`config.mk`:
```
export PLATFORM = asap7
export DESIGN_NAME = int_log_unit
export DESIGN_NICKNAME = d
export VERILOG_FILES = /design/src/rtl/int_log_unit.sv
export SDC_FILE = /design/constraint.sdc
export NUM_CORES = 1
export LEC_CHECK = 0
export BUFFER_PORTS_ARGS = -buffer_cell BUFx2_ASAP7_75t_R
export CAP_MARGIN = 20
export CELL_PAD_IN_SITES_DETAIL_PLACEMENT = 0
export CELL_PAD_IN_SITES_GLOBAL_PLACEMENT = 1
export CORE_MARGIN = 0.5
export CORE_UTILIZATION = 50
export CORNER = TC
export CTS_CLUSTER_DIAMETER = 8
export DETAILED_ROUTE_END_ITERATION = 16
export PLACE_DENSITY_LB_ADDON = 0.1
export SYNTH_ARGS = -nofsm -noshare
export SYNTH_HDL_FRONTEND = slang
export SYNTH_SLANG_ARGS = --single-unit
```
`constraint.sdc`:
```
# times in ps, capacitances in fF
create_clock -name clk -period 1270 [get_ports clk]
set_input_delay 190.5 -clock clk [delete_from_list [all_inputs] [get_ports clk]]
set_output_delay 190.5 -clock clk [all_outputs]
set_load 2 [all_outputs]
```
`src/rtl/int_log_unit.sv`:
```
// ---------------------------------------------------------------------------
// int_log_unit
//   Integer logarithm engine. For a base and a value it computes
//   expo = floor(log_base(value)), and flags whether base**expo == value.
//   An accumulator starting at 1 is multiplied by the base once per cycle
//   until the next product would exceed the value.
//
// Ports
//   clk    in   1       clock, all logic on posedge
//   reset  in   1       synchronous, active-high reset
//   start  in   1       request, sampled only while ready==1
//   base   in   BASE_W  base operand, latched on accept
//   value  in   VAL_W   value operand, latched on accept
//   expo   out  EXP_W   floor(log_base(value)), valid while ready==1
//   exact  out  1       1 when base**expo == value
//   err    out  1       1 when operands are illegal (base<2 or value==0)
//   ready  out  1       1 = idle / result valid, 0 = busy
// ---------------------------------------------------------------------------
module int_log_unit #(
    parameter int BASE_W = 8,
    parameter int VAL_W  = 32,
    parameter int EXP_W  = 6      // must be able to hold VAL_W-1
) (
    input  logic              clk,
    input  logic              reset,
    input  logic              start,
    input  logic [BASE_W-1:0] base,
    input  logic [VAL_W-1:0]  value,
    output logic [EXP_W-1:0]  expo,
    output logic              exact,
    output logic              err,
    output logic              ready
);

    localparam logic [0:0] ST_IDLE = 1'b0;
    localparam logic [0:0] ST_RUN  = 1'b1;

    localparam int PROD_W = VAL_W + BASE_W;

    logic [0:0]        r_state;
    logic              r_first;     // first RUN cycle: operand legality check
    logic [BASE_W-1:0] r_base;
    logic [VAL_W-1:0]  r_value;
    logic [VAL_W-1:0]  r_acc;
    logic [EXP_W-1:0]  r_cnt;
    logic [EXP_W-1:0]  r_expo;
    logic              r_exact;
    logic              r_err;
    logic              r_ready;

    logic [PROD_W-1:0] w_prod;
    logic              w_over;
    logic              w_illegal;

    // Both operands zero-extended to the full product width so the
    // comparison against value can never wrap (e.g. 255^5 vs 0xFFFFFFFF).
    assign w_prod    = {{BASE_W{1'b0}}, r_acc} * {{VAL_W{1'b0}}, r_base};
    assign w_over    = w_prod > {{BASE_W{1'b0}}, r_value};
    assign w_illegal = (r_base < BASE_W'(2)) || (r_value == '0);

    always_ff @(posedge clk) begin
        if (reset) begin
            r_state <= ST_IDLE;
            r_first <= 1'b0;
            r_base  <= '0;
            r_value <= '0;
            r_acc   <= '0;
            r_cnt   <= '0;
            r_expo  <= '0;
            r_exact <= 1'b0;
            r_err   <= 1'b0;
            r_ready <= 1'b1;
        end else begin
            case (r_state)
                ST_IDLE: begin
                    if (start) begin
                        r_base  <= base;
                        r_value <= value;
                        r_acc   <= VAL_W'(1);
                        r_cnt   <= '0;
                        r_expo  <= '0;
                        r_exact <= 1'b0;
                        r_err   <= 1'b0;
                        r_ready <= 1'b0;
                        r_first <= 1'b1;
                        r_state <= ST_RUN;
                    end
                end
                ST_RUN: begin
                    r_first <= 1'b0;
                    // base 0/1 never overflows, so the legality check on the
                    // first cycle is the only exit for those operands.
                    if (r_first && w_illegal) begin
                        r_err   <= 1'b1;
                        r_expo  <= '0;
                        r_exact <= 1'b0;
                        r_ready <= 1'b1;
                        r_state <= ST_IDLE;
                    end else if (w_over) begin
                        r_expo  <= r_cnt;
                        r_exact <= (r_acc == r_value);
                        r_ready <= 1'b1;
                        r_state <= ST_IDLE;
                    end else begin
                        // prod <= value here, so the low VAL_W bits hold it all
                        r_acc <= w_prod[VAL_W-1:0];
                        r_cnt <= r_cnt + EXP_W'(1);
                    end
                end
                default: begin
                    r_state <= ST_IDLE;
                    r_ready <= 1'b1;
                end
            endcase
        end
    end

    assign expo  = r_expo;
    assign exact = r_exact;
    assign err   = r_err;
    assign ready = r_ready;

endmodule
```
`asap7_excerpts/config.mk`:
```
# Some lines of asap7/config.mk
# The design's config.mk overrides what is set with ?=.
export DONT_USE_CELLS          = *x1p*_ASAP7* *xp*_ASAP7*
export DONT_USE_CELLS          += SDF* ICG*
export PLACE_DENSITY ?= 0.60
export MIN_ROUTING_LAYER       ?= M2
export MIN_CLK_ROUTING_LAYER   ?= M4
export MAX_ROUTING_LAYER       ?= M7
```
`asap7_excerpts/tech.lef`:
```
# Some lines of asap7/lef/asap7_tech_1x_201209.lef
LAYER M1
  TYPE ROUTING ;
  DIRECTION VERTICAL ;
  PITCH 0.036 ;
  WIDTH 0.018 ;
END M1
LAYER M2
  TYPE ROUTING ;
  DIRECTION HORIZONTAL ;
  WIDTH 0.018 ;
  PITCH 0.045 0.036 ;
END M2
LAYER M3
  TYPE ROUTING ;
  DIRECTION VERTICAL ;
  PITCH 0.036 ;
  WIDTH 0.018 ;
END M3
LAYER M4
  TYPE ROUTING ;
  DIRECTION HORIZONTAL ;
  PITCH 0.048 ;
  WIDTH 0.024 ;
END M4
LAYER M5
  TYPE ROUTING ;
  DIRECTION VERTICAL ;
  PITCH 0.048 ;
  WIDTH 0.024 ;
END M5
LAYER M6
  TYPE ROUTING ;
  DIRECTION HORIZONTAL ;
  PITCH 0.064 ;
  WIDTH 0.032 ;
END M6
LAYER M7
  TYPE ROUTING ;
  DIRECTION VERTICAL ;
  PITCH 0.064 ;
  WIDTH 0.032 ;
  TYPE ROUTING ;
  DIRECTION VERTICAL ;
END M7
# Some lines of asap7/lef/asap7sc7p5t_28_R_1x_220121a.lef
SITE asap7sc7p5t
  CLASS CORE ;
  SIZE 0.054 BY 0.270 ;
END asap7sc7p5t
```
`asap7_excerpts/setRC.tcl`:
```
# Some lines of asap7/setRC.tcl
# kohm/um and fF/um, for estimates until the routed wires are extracted.
set_layer_rc -layer M2 -resistance 4.62311E-02 -capacitance 1.84542E-01
set_layer_rc -layer M3 -resistance 3.63251E-02 -capacitance 1.53955E-01
set_layer_rc -layer M4 -resistance 2.03083E-02 -capacitance 1.89434E-01
set_layer_rc -layer M5 -resistance 1.93005E-02 -capacitance 1.71593E-01
set_layer_rc -layer M6 -resistance 1.18619E-02 -capacitance 1.76146E-01
set_layer_rc -layer M7 -resistance 1.25311E-02 -capacitance 1.47030E-01
set_wire_rc -signal -resistance 3.23151E-02 -capacitance 1.73323E-01
set_wire_rc -clock -resistance 5.13971E-02 -capacitance 1.44549E-01
```
`asap7_excerpts/cells.lib`:
```
/* Parts of the Liberty data used for synthesis and timing (excerpt, values as in the source).
   Cells: for some kinds of gate, the type with the most total area after synthesis (run 1). Some
   cells of the worst setup path after layout (run 1) are included. Delay tables are given for some
   arcs of that path, cut to the rows and columns near its slews and loads. Of an arc's conditions,
   only those that set its delay on the path are kept. Further tables are examples, with their first
   few index points only. Units and nominal conditions, the same in each file, are given once. Other
   cells, attributes and tables are omitted. */
/* asap7/lib/NLDM/asap7sc7p5t_INVBUF_RVT_TT_nldm_220122.lib.gz */
library (asap7sc7p5t_INVBUF_RVT_TT_nldm_211120) {
  delay_model : table_lookup;
  capacitive_load_unit (1,ff);
  leakage_power_unit : "1pW";
  time_unit : "1ps";
  voltage_unit : "1V";
  nom_temperature : 25;
  nom_voltage : 0.7;
  operating_conditions (PVT_0P7V_25C) {
    process : 1;
    temperature : 25;
    voltage : 0.7;
  }
  cell (INVx1_ASAP7_75t_R) {
    area : 0.04374;
    leakage_power () {
      value : 51.1588;
    }
    pin (Y) {
      direction : output;
      function : "!A";
    }
    pin (A) {
      direction : input;
      capacitance : 0.619928;
    }
  }
}
/* asap7/lib/NLDM/asap7sc7p5t_OA_RVT_TT_nldm_211120.lib.gz */
library (asap7sc7p5t_OA_RVT_TT_nldm_211120) {
  lu_table_template (delay_template_7x7_x1) {
    variable_1 : input_net_transition;
    variable_2 : total_output_net_capacitance;
  }
  cell (OAI21x1_ASAP7_75t_R) {
    area : 0.11664;
    pin (Y) {
      direction : output;
      function : "(!A1 * !A2) + (!B)";
      timing () {
        related_pin : "A1";
        timing_sense : negative_unate;
        timing_type : combinational;
        cell_rise (delay_template_7x7_x1) {
          index_1 ("20, 40");
          index_2 ("5.76, 11.52");
          values ( \
            "34.8714, 57.1136", \
            "41.7025, 63.7443" \
          );
        }
      }
    }
    pin (A1) {
      direction : input;
      capacitance : 1.1124;
    }
    pin (A2) {
      direction : input;
      capacitance : 0.952497;
    }
    pin (B) {
      direction : input;
      capacitance : 1.25069;
    }
  }
}
/* asap7/lib/NLDM/asap7sc7p5t_SEQ_RVT_TT_nldm_220123.lib */
library (asap7sc7p5t_SEQ_RVT_TT_nldm_220123) {
  cell (DFFHQNx1_ASAP7_75t_R) {
    area : 0.2916;
    leakage_power () {
      value : 229.737;
    }
    pin (QN) {
      direction : output;
      function : "IQN";
    }
    pin (CLK) {
      direction : input;
      capacitance : 0.474736;
    }
    pin (D) {
      direction : input;
      capacitance : 0.558822;
    }
    ff (IQN,IQNN) {
      clocked_on : "CLK";
      next_state : "!D";
    }
  }
}
/* asap7/lib/NLDM/asap7sc7p5t_SIMPLE_RVT_TT_nldm_211120.lib.gz */
library (asap7sc7p5t_SIMPLE_RVT_TT_nldm_211120) {
  lu_table_template (delay_template_7x7_x1) {
    variable_1 : input_net_transition;
    variable_2 : total_output_net_capacitance;
  }
  power_lut_template (power_template_7x7_x1) {
    variable_1 : input_transition_time;
    variable_2 : total_output_net_capacitance;
  }
  cell (AND5x1_ASAP7_75t_R) {
    area : 0.11664;
    pin (Y) {
      direction : output;
      function : "(A * B * C * D * E)";
      timing () {
        related_pin : "E";
        timing_sense : positive_unate;
        timing_type : combinational;
        cell_rise (delay_template_7x7_x1) {
          index_1 ("10, 20");
          index_2 ("5.76, 11.52");
          values ( \
            "61.6169, 85.1596", \
            "63.2084, 86.7433" \
          );
        }
      }
    }
    pin (A) {
      direction : input;
      capacitance : 0.515454;
    }
    pin (B) {
      direction : input;
      capacitance : 0.467662;
    }
    pin (C) {
      direction : input;
      capacitance : 0.466734;
    }
    pin (D) {
      direction : input;
      capacitance : 0.468173;
    }
    pin (E) {
      direction : input;
      capacitance : 0.505024;
    }
  }
  cell (FAx1_ASAP7_75t_R) {
    area : 0.20412;
    leakage_power () {
      value : 212.189;
    }
    pin (CON) {
      direction : output;
      function : "(!A * !B) + (!A * !CI) + (!B * !CI)";
      timing () {
        related_pin : "B";
        timing_sense : negative_unate;
        timing_type : combinational;
        when : "(!A * CI)";
        cell_rise (delay_template_7x7_x1) {
          index_1 ("20, 40, 80");
          index_2 ("0.72, 1.44");
          values ( \
            "25.1712, 31.0582", \
            "31.3969, 37.3889", \
            "40.8673, 48.7859" \
          );
        }
      }
      internal_power () {
        related_pin : "CI";
        when : "(!A * B)";
        rise_power (power_template_7x7_x1) {
          index_1 ("5, 10");
          index_2 ("0.72, 1.44, 2.88");
          values ( \
            "0.210659, 0.211477, 0.212252", \
            "0.209169, 0.209889, 0.210842" \
          );
        }
      }
    }
    pin (SN) {
      direction : output;
      function : "(A * B * !CI) + (A * !B * CI) + (!A * B * CI) + (!A * !B * !CI)";
    }
    pin (A) {
      direction : input;
      capacitance : 1.82696;
    }
    pin (B) {
      direction : input;
      capacitance : 1.99671;
    }
    pin (CI) {
      direction : input;
      capacitance : 1.49446;
    }
  }
  cell (NAND2x1_ASAP7_75t_R) {
    area : 0.08748;
    pin (Y) {
      direction : output;
      function : "(!A) + (!B)";
      timing () {
        related_pin : "B";
        timing_sense : negative_unate;
        timing_type : combinational;
        cell_rise (delay_template_7x7_x1) {
          index_1 ("20, 40");
          index_2 ("1.44, 2.88");
          values ( \
            "16.7799, 22.6515", \
            "22.5123, 29.8862" \
          );
        }
      }
    }
    pin (A) {
      direction : input;
      capacitance : 0.990183;
    }
    pin (B) {
      direction : input;
      capacitance : 0.990331;
    }
  }
  cell (NOR2x1_ASAP7_75t_R) {
    area : 0.08748;
    leakage_power () {
      value : 82.0628;
    }
    pin (Y) {
      direction : output;
      function : "(!A * !B)";
    }
    pin (A) {
      direction : input;
      capacitance : 1.00136;
    }
    pin (B) {
      direction : input;
      capacitance : 1.01718;
    }
  }
  cell (XOR2x2_ASAP7_75t_R) {
    area : 0.16038;
    leakage_power () {
      value : 239.295;
    }
    pin (Y) {
      direction : output;
      function : "(A * !B) + (!A * B)";
    }
    pin (A) {
      direction : input;
      capacitance : 0.920837;
    }
    pin (B) {
      direction : input;
      capacitance : 0.972031;
    }
  }
}
```
**Use of the excerpt's cells after synthesis (run 1)**

Cells by type:

| cell | count | area of all instances (um^2) |
|---|---|---|
| FAx1 | 177 | 36.129 |
| NOR2x1 | 317 | 27.731 |
| DFFHQNx1 | 89 | 25.952 |
| INVx1 | 339 | 14.828 |
| XOR2x2 | 78 | 12.510 |
| NAND2x1 | 89 | 7.786 |
| OAI21x1 | 26 | 3.033 |
| AND5x1 | 14 | 1.633 |
| other types (35) | 888 | 96.461 |
| total | 2,017 | 226.063 |

**Cell delays on the worst setup path of the routed design (run 1)**

Loads are pin plus wire capacitance. Wire resistance can move a delay away from a plain table lookup.

- Kind: reg2reg
- Launch clock arrival: 67.8 ps

Arc by arc:

| cell | arc | transitions | wire delay to the input (ps) | slew at the input (ps) | output load (fF) | cell delay (ps) | arrival at the output (ps) |
|---|---|---|---|---|---|---|---|
| DFFHQNx2 | CLK to QN | rise to rise | 0.0 | 30.1 | 27.59 | 115.2 | 182.9 |
| NOR2x1 | A to Y | rise to fall | 20.5 | 157.7 | 2.04 | 44.2 | 247.7 |
| FAx1 | B to CON | fall to rise | 0.1 | 47.4 | 0.70 | 33.0 | 280.8 |
| FAx1 | CON to SN | rise to fall | 0.0 | 40.2 | 0.71 | 18.2 | 299.0 |
| INVx1 | A to Y | fall to rise | 0.1 | 29.3 | 2.15 | 21.0 | 320.0 |
| FAx1 | B to SN | rise to fall | 0.2 | 26.2 | 0.70 | 42.7 | 363.0 |
| INVx1 | A to Y | fall to rise | 0.1 | 26.3 | 2.29 | 20.7 | 383.8 |
| FAx1 | B to SN | rise to fall | 0.2 | 26.6 | 0.75 | 43.7 | 427.7 |
| INVx1 | A to Y | fall to rise | 0.1 | 27.6 | 2.17 | 20.5 | 448.3 |
| FAx1 | B to SN | rise to fall | 0.2 | 25.9 | 5.33 | 127.2 | 575.7 |
| XOR2x2 | B to Y | fall to fall | 0.6 | 157.4 | 4.70 | 61.9 | 638.2 |
| NAND2x1 | B to Y | fall to rise | 0.6 | 26.9 | 2.30 | 22.5 | 661.2 |
| OA21x2 | A1 to Y | rise to rise | 0.1 | 30.5 | 1.88 | 29.8 | 691.2 |
| OR3x1 | C to Y | rise to rise | 0.1 | 14.7 | 7.96 | 45.8 | 737.0 |
| AND4x1 | B to Y | rise to rise | 1.6 | 76.7 | 7.97 | 73.7 | 812.4 |
| OA31x2 | A1 to Y | rise to rise | 1.6 | 80.6 | 2.04 | 50.6 | 864.5 |
| OR4x1 | A to Y | rise to rise | 0.2 | 17.4 | 1.16 | 19.2 | 883.8 |
| AND5x1 | C to Y | rise to rise | 0.1 | 14.2 | 0.70 | 40.3 | 924.2 |
| AND5x1 | E to Y | rise to rise | 0.1 | 16.3 | 3.31 | 52.5 | 976.8 |
| AND2x2 | B to Y | rise to rise | 0.3 | 38.8 | 0.89 | 27.4 | 1,004.5 |
| AOI211x1 | A1 to Y | rise to fall | 0.1 | 10.1 | 1.91 | 22.5 | 1,027.1 |
| OAI21x1 | A1 to Y | fall to rise | 0.2 | 35.7 | 9.92 | 55.7 | 1,083.0 |
| BUFx3 | A to Y | rise to rise | 1.0 | 96.4 | 21.80 | 57.5 | 1,141.5 |
| OA21x2 | A2 to Y | rise to rise | 12.3 | 83.8 | 0.70 | 36.0 | 1,189.8 |

- Data arrival time: 1,189.9 ps
- Data required time: 1,327.0 ps
- Slack: 137.1 ps

==> flow_summary.yaml, run 1 <==
run_status:
  outcome: "complete, no violations"
die:
  die_y_um: 22.3
  die_w_um: 22.3
  die_area_um2: 496
  initial_core_util: 0.506
  num_rows: 78
  io_pins: 52
  core_um2: 447
power:
  ir_drop_v: 0.000827
  powerDensity_mw_per_mm2: 938
  p_total_uw: 214
  leakage_nw: 227
clock_tree:
  postCtsSetupRepairBufs: 0
  cts.path.max_buffers: 2
  cts_made_buffers: 9
  cts-root-buf: "BUFx4"
  htreeDepth: 3
  path_clk_slew_ps: 30
  cts_hold_buf: 0
  tritoncts: "built"
  cts_resized: 0
  insertion_delay_ps: 68
  clock_sink_count: 89
worst_setup_path:
  path_cells: "NOR2x1, FAx1, INVx1, FAx1, INVx1, FAx1, INVx1, FAx1, XOR2x2, NAND2x1, OA21x2, OR3x1, AND4x1, OA31x2, OR4x1, AND5x1, AND5x1, AND2x2, AOI211x1, OAI21x1, BUFx3, OA21x2"
  cp_slowest_cell: "FAx1"
  critPathMaxStageDelay_ps: 127
  cp.required_ps: 1327
  crit_fanout: 26
  worst_setup_path_start_kind: "register"
  reg2reg_setup_slack_ps: 137
  cp-end-kind: "register"
  reg2reg_depth: 22
  critPathTopFamily: "simple AND/OR/NAND/NOR gates"
  reg2reg_from: "r_base[7]"
  r2r-end: "r_acc[0]"
  cp.arrival_ps: 1190
  critPathKind: "reg2reg"
  crit_top_cell: "FAx1"
  crit_buf_inv: 4
timing:
  period_needed_ps: 1133
  worstMarginPinSlew_ps: 268
  finalClockSkew_ps: 5.23
  timing.hold.ws_ps: 75.1
  fmax_ghz: 0.883
  slew_headroom: 0.162
  fin_ws_ps: 137
  setup_tns_ps: 0
  rsz0062_at_grt: "false"
  fin_crit_sh: 0.892
  setup_viol: 0
  hold_viol: 0
  slew_violations: 0
min_path:
  hold_path_end: "err"
  hold_path_class: "reg2reg"
  hold_depth: 2
  hold_path_startpoint: "err"
global_routing:
  grt_pass1_wl_um: 8430
  globalRouteOverflowTotal: 0
  track_usage: 0.132
  grt_max_degree: 74
  grt_pass1_vias: 15500
logic_synthesis:
  synth.avg_cell_area_um2: 0.112
  ys_seq_elements: 89
  ys.warnings.count: 1
  syn_area_um2: 226
  synthCells: 2017
  syn_nets: 2237
  synth_top_area_frac: 0.160
  synthTopCellsByArea: "FAx1, NOR2x1, DFFHQNx1, INVx1, XOR2x2"
  yosysTopAreaCell: "FAx1"
  synthFlopType: "DFFHQNx1"
  synth-async-reset-ratio: 0
  synth-seq-area-share: 0.115
  ys_types: 43
final_layout:
  area_growth_pct: 1.12
  final_core_util: 0.511
  drive_gt1_frac: 0.304
  n_antenna_cell: 0
  nFillCells: 2542
  nNetsFinal: 2190
placement:
  place_ws_ps: 150
  numPortBuffers: 51
  post-dp-hpwl_um: 4330
  gp_congestion: 0.600
job:
  drv_cap: 0
detailed_routing:
  drt_iter0_drc: 357
  vias_per_cell: 7.77
  drt_wl_total_um: 5410
  dr_total_vias: 16600
  drcViolationCount: 0
  drt-pass1-iter-count: 4
  ant_nets: 0
  wl_per_cell_um: 2.54
metrics by stage:
| step | area [um^2] | cells |
|---|---|---|
| floorplan | 226 | 2017 |
| global placement | 227 | 2115 |
| detailed placement | 227 | 2115 |
| CTS | 229 | 2131 |
| global route | 229 | 2131 |
| finish | 229 | 2131 |
report_power, final:
part           internal [mW]  leakage (nW)  switching [mW]
clock                 0.0278          2.74          0.0327
combinational         0.0248           204          0.0283
sequential            0.0874          20.2          0.0132
total                  0.140           227          0.0741
cells in the mapped netlist, drive strengths merged (8+ instances only):
cell	count
NAND3	10
XOR2	78
OR4	32
AND4	43
INV	339
AOI211	8
NOR3	12
OA22	11
OR2	63
AND3	38
AO21	78
OAI21	26
OA21	58
FA	177
AND5	14
NAND2	89
BUF	127
AO221	19
XNOR2	66
DFFHQN	89
AOI21	18
MAJ	34
OR5	8
OA211	95
NOR2	317
OR3	58
AND2	67
state kept, by name, indices dropped and copies added, names as in the netlist:
signal,flops
r_acc,32
r_value,32
r_base,8
expo,6
r_cnt,6
err,1
exact,1
r_first,1
r_state,1
ready,1
cells by family after synthesis:
family	after synthesis	share of synthesized area
adder cells (fa/ha/maj)	211	0.180
buffers and inverters	466	0.109
AO/OA/AOI/OAI	356	0.189
XOR/XNOR	144	0.102
AND/OR/NAND/NOR	751	0.306
flip-flops	89	0.115
cell usage in the layout, fill, tap and decap left out, types with 58 or more instances in the layout:
cell | netlist | layout
AND2x2 | 67 | 67
AO21x1 | 68 | 67
DFFHQNx1 | 89 | 81
FAx1 | 177 | 177
INVx1 | 339 | 338
NAND2x1 | 89 | 89
NOR2x1 | 317 | 317
OA211x2 | 95 | 95
OA21x2 | 58 | 58
OR2x2 | 63 | 63
OR3x1 | 58 | 58
XNOR2x2 | 66 | 66
XOR2x2 | 78 | 78
area by class of cell:
cell class / instances / area, um^2 / share of cell area
multi-input combinational: 1462 / 176 / 0.768
tap: 156 / 4.55 / 0.0199
clock buffer: 13 / 1.75 / 0.00765
inverter: 339 / 14.8 / 0.0649
sequential: 89 / 26.1 / 0.114
timing repair buffer: 69 / 5.53 / 0.0242
clock inverter: 3 / 0.335 / 0.00147
worst min-delay path, cell delays in order (launching register included):
cell and delay [ps]:
DFFHQNx1 57, NOR2x1 13, OA21x2 23
metal layers:
metal | routed length (um) | part of all wire | vias up | global-route usage
M7 | 0 | 0 | - | 0
M6 | 3 | 0.00055 | 0 | 0
M2 | 2050 | 0.38 | 9648 | 0.306
M1 | - | - | 6074 | -
M4 | 319 | 0.059 | 73 | 0.0159
M3 | 2950 | 0.55 | 769 | 0.298
M5 | 84 | 0.016 | 2 | 0.0154
how the worst max path moves through the flow:
| stage | startpoint | to | cells after the start | slack, ps |
|---|---|---|---|---|
| floorplan | r_base[5] | r_acc[10] | 28 | 269 |
| global placement | r_base[7] | r_acc[0] | 22 | 167 |
| detailed placement | r_base[7] | r_acc[0] | 22 | 150 |
| CTS | r_base[7] | r_acc[0] | 22 | 151 |
| global route | r_base[7] | r_acc[0] | 22 | 88 |
| finish | r_base[7] | r_acc[0] | 22 | 137 |
No activity file was read; power rests on OpenSTA's default activity.
==> run 2, diff against run 1 <==
--- a/config.mk
+++ b/config.mk
@@ -15,6 +15,7 @@
 export CTS_CLUSTER_DIAMETER = 8
 export DETAILED_ROUTE_END_ITERATION = 16
 export PLACE_DENSITY_LB_ADDON = 0.1
+export RECOVER_POWER = 100
 export SYNTH_ARGS = -nofsm -noshare
 export SYNTH_HDL_FRONTEND = slang
 export SYNTH_SLANG_ARGS = --single-unit
==> flow_summary.yaml, run 2 (same netlist as run 1, synthesis figures left out) <==
clock_tree:
  cts_resized: 0
  path_clk_slew_ps: 30
  postCtsSetupRepairBufs: 0
  tritoncts: "built"
  cts_made_buffers: 9
  cts_hold_buf: 0
  insertion_delay_ps: 68
  htreeDepth: 3
  cts.path.max_buffers: 2
  clock_sink_count: 89
  cts-root-buf: "BUFx4"
timing:
  rsz0062_at_grt: "false"
  slew_violations: 74
  finalClockSkew_ps: 5.23
  fmax_ghz: 0.863
  slew_headroom: -0.511
  setup_viol: 0
  setup_tns_ps: 0
  period_needed_ps: 1159
  worstMarginPinSlew_ps: 484
  hold_viol: 0
  fin_crit_sh: 0.913
  timing.hold.ws_ps: 75.1
detailed_routing:
  wl_m3_um: 2950
  drt_wl_total_um: 5410
  drt_iter0_drc: 358
  drt-m2-wl_um: 2050
  wl_m4_um: 319
  ant_nets: 0
  dr_total_vias: 16600
  drt-pass1-iter-count: 4
  vias_per_cell: 7.77
  wl_per_cell_um: 2.54
  drcViolationCount: 0
run_status:
  outcome: "finished, violations left"
  violations: "max-capacitance violations, max-slew violations"
die:
  die_y_um: 22.3
  num_rows: 78
  io_pins: 52
  die_w_um: 22.3
  die_area_um2: 496
  core_um2: 447
  initial_core_util: 0.506
final_layout:
  multi_input_area_um2: 176
  layout_commonest_cell: "INVx1"
  finish.instance_area_um2: 229
  regArea_um2: 26.1
  drive_gt1_frac: 0.303
  n_antenna_cell: 0
  area_growth_pct: 1.10
  nNetsFinal: 2190
  final_cell_mix: "INVx1, NOR2x1, FAx1"
  final_core_util: 0.511
  nFillCells: 2545
  reg_top3: "r_acc x32, r_value x32, r_base x8"
power:
  p_total_uw: 214
  leakage_nw: 226
  powerDensity_mw_per_mm2: 938
  ir_drop_v: 0.000827
placement:
  postPlaceCellArea_um2: 227
  gp_congestion: 0.600
  numPortBuffers: 51
  post-dp-hpwl_um: 4330
global_routing:
  globalRouteOverflowTotal: 0
  grt_pass1_wl_um: 8430
  grt_pass1_vias: 15500
  grt_max_degree: 74
  track_usage: 0.132
worst_setup_path:
  critPathKind: "reg2reg"
  critPathMaxStageDelay_ps: 127
  cp.arrival_ps: 1215
  cp_slowest_cell: "FAx1"
  path_cells: "NOR2x1, FAx1, INVx1, FAx1, INVx1, FAx1, INVx1, FAx1, XOR2x2, NAND2x1, OA21x2, OR3x1, AND4x1, NOR3x1, OR3x1, OA211x2, OA211x2, AO221x1, AOI211x1, BUFx2, OA211x2, AO21x2"
  worst_setup_path_start_kind: "register"
  crit_fanout: 46
  cp.required_ps: 1326
  cp-end-kind: "register"
  crit_top_cell: "FAx1"
min_path:
  hold_path_class: "reg2reg"
job:
  drv_cap: 1
-- run 2: cell types whose count changed in the layout (fill, tap and decap cells not counted) --
cell   change
BUFx2      +2
BUFx3      -2
INVx1      +1
INVx2      -1
-- run 2: final timing paths --
check / startpoint / to / slack [ps] / cells after the start
max: r_base[7] / r_acc[9] / 111 / 22
min: err / err / 75 / 2
max reg2reg: r_base[7] / r_acc[9] / 111 / 22
min reg2reg: err / err / 75 / 2
-- run 2: per-stage QoR --
step / setup slack (ps) / cells
floorplan: 269 / 2017
global placement: 167 / 2115
detailed placement: 150 / 2115
CTS: 151 / 2131
global route: 60.9 / 2131
finish: 111 / 2131
-- run 2: critical path: cells and delay by family, from the launching register on --
kind | cells | cell delay (ps)
AO/OA/AOI/OAI | 7 | 241
XOR/XNOR | 1 | 62
adder cells (fa/ha/maj) | 4 | 265
buffers and inverters | 4 | 155
flip-flops | 1 | 115
AND/OR/NAND/NOR | 6 | 268
-- run 2: metal layers --
metal	part of all wire	vias up	track usage
M3	0.55	769	0.298
M4	0.059	73	0.0159
M6	0.00055	0	0
M1	-	6074	-
M5	0.016	2	0.0154
M7	0	-	0
M2	0.38	9648	0.306
-- run 2: final cells by class --
| cell class | instances | share of cell area |
|---|---|---|
| clock buffer | 13 | 0.00766 |
| clock inverter | 3 | 0.00147 |
| inverter | 339 | 0.0649 |
| multi-input combinational | 1462 | 0.768 |
| sequential | 89 | 0.114 |
| tap | 156 | 0.0199 |
| timing repair buffer | 69 | 0.0240 |
-- run 2: where the power goes --
group | internal, mW | switching, mW
Clock | 0.0278 | 0.0327
Sequential | 0.0874 | 0.0132
Combinational | 0.0249 | 0.0282
==> run 3, diff against run 2 <==
--- a/config.mk
+++ b/config.mk
@@ -9,7 +9,6 @@
 export CAP_MARGIN = 20
 export CELL_PAD_IN_SITES_DETAIL_PLACEMENT = 0
 export CELL_PAD_IN_SITES_GLOBAL_PLACEMENT = 1
-export CORE_MARGIN = 0.5
 export CORE_UTILIZATION = 50
 export CORNER = TC
 export CTS_CLUSTER_DIAMETER = 8
==> flow_summary.yaml, run 3 (same netlist as run 1, synthesis figures left out) <==
power:
  p_sw_uw: 69.4
  p_total_uw: 209
  pwr-share-seq: 0.487
  powerDensity_mw_per_mm2: 916
  ir_drop_v: 0.000889
  combPwrFrac: 0.250
  p_int_uw: 139
  leakage_nw: 225
  pwr-share-clk: 0.264
  switching_share: 0.332
detailed_routing:
  ant_nets: 0
  drt-pass1-iter-count: 4
  drt_wl_total_um: 5350
  wl_per_cell_um: 2.51
  drt_iter0_drc: 293
  dr_total_vias: 16300
  drcViolationCount: 0
  vias_per_cell: 7.68
clock_tree:
  cts_hold_buf: 0
  cts_resized: 0
  insertion_delay_ps: 68
  cts_made_buffers: 9
  htreeDepth: 3
  path_clk_slew_ps: 27
  tritoncts: "built"
  cts.path.max_buffers: 2
  cts-root-buf: "BUFx4"
  postCtsSetupRepairBufs: 0
  clock_sink_count: 89
global_routing:
  track_usage: 0.121
  globalRouteOverflowTotal: 0
  grt_max_degree: 74
  grt_pass1_vias: 15400
  grt_pass1_wl_um: 8330
final_layout:
  area_growth_pct: 0.897
  reg_top3: "r_acc x32, r_value x32, r_base x8"
  layout_commonest_cell: "INVx1"
  nNetsFinal: 2188
  n_antenna_cell: 0
  drive_gt1_frac: 0.302
  final_cell_mix: "INVx1, NOR2x1, FAx1"
  final_core_util: 0.510
  finish.instance_area_um2: 228
timing:
  slew_headroom: -0.440
  setup_tns_ps: 0
  fin_crit_sh: 0.925
  fin_ws_ps: 94.9
  worstMarginPinSlew_ps: 461
  period_needed_ps: 1175
  rsz0062_at_grt: "false"
  slew_violations: 74
  finalClockSkew_ps: 5.44
  fmax_ghz: 0.851
  setup_viol: 0
  hold_viol: 0
run_status:
  outcome: "finished, violations left"
  violations: "max-capacitance violations, max-slew violations"
min_path:
  hold_path_class: "reg2reg"
placement:
  gp_congestion: 0.606
  post-dp-hpwl_um: 4260
  numPortBuffers: 51
  postPlaceCellArea_um2: 226
  place_ws_ps: 151
worst_setup_path:
  worst_setup_path_start_kind: "register"
  cp.required_ps: 1325
  crit_fanout: 28
  cp.arrival_ps: 1230
  critPathKind: "reg2reg"
  cp-end-kind: "register"
job:
  drv_cap: 1
die:
  initial_core_util: 0.506
  die_area_um2: 541
  core_um2: 447
  num_rows: 78
  die_y_um: 23.3
  die_w_um: 23.3
  io_pins: 52
[run 3: cell types whose count changed in the layout (fill, tap and decap cells not counted), sizes merged]
| cell | delta |
|---|---|
| INV | -3 |
| BUF | +1 |
[run 3: cell type report]
class | instances | area [um^2]
repair buffers | 67 | 5.23
well taps | 156 | 4.55
multi-input cells | 1462 | 176
flip-flops and latches | 89 | 26.1
inverters | 339 | 14.8
fillers | 2562 | 219
clock buffers | 16 | 1.91
[run 3: per-stage QoR]
| stage | hold WS (ps) | cells |
|---|---|---|
| 5_1_grt | 78.6 | 2129 |
| 4_1_cts | 76.6 | 2129 |
| 6_report | 76.1 | 2129 |
| 2_1_floorplan | 73.6 | 2017 |
| 3_3_place_gp | 75.9 | 2113 |
| 3_5_place_dp | 76.1 | 2113 |
[run 3: metal layers]
layer	vias up	global-route usage	share of wire	wire length, um
M1	6066	-	-	-
M2	9496	0.280	0.39	2080
M3	706	0.269	0.53	2860
M4	79	0.0185	0.058	313
M5	2	0.0135	0.019	100
M6	0	0	0.00056	3
M7	-	0	0	0
[run 3: path summary, 6_finish.rpt]
kind	cells after the start	startpoint	to	slack (ps)
hold / removal	2	r_first	r_first	76
hold reg to reg	2	r_first	r_first	76
setup / recovery	22	r_base[6]	r_acc[0]	95
setup reg to reg	22	r_base[6]	r_acc[0]	95
[run 3: worst max-delay path, cell delays in order, from the launching register on]
cell and delay (ps):
DFFHQNx1 164, NOR2x1 56, FAx1 51, INVx1 21, FAx1 43, INVx1 20
FAx1 42, INVx1 19, FAx1 128, XOR2x2 62, NAND2x1 22, OA21x2 29
OR3x1 45, AND4x1 72, OA31x2 50, OR4x1 19, AND5x1 40, AND5x1 53
AND2x2 28, AOI211x1 22, OAI21x1 50, BUFx3 56, OA21x2 36
[run 3: power by group through the flow]
stage / registers [mW] / clock network, mW / logic, mW
global route: 0.102 / 0.0578 / 0.0544
detailed placement: 0.105 / 0 / 0.0518
finish: 0.102 / 0.0550 / 0.0521
floorplan: 0.0943 / 0 / 0.0536
global placement: 0.105 / 0 / 0.0516
CTS: 0.102 / 0.0555 / 0.0519
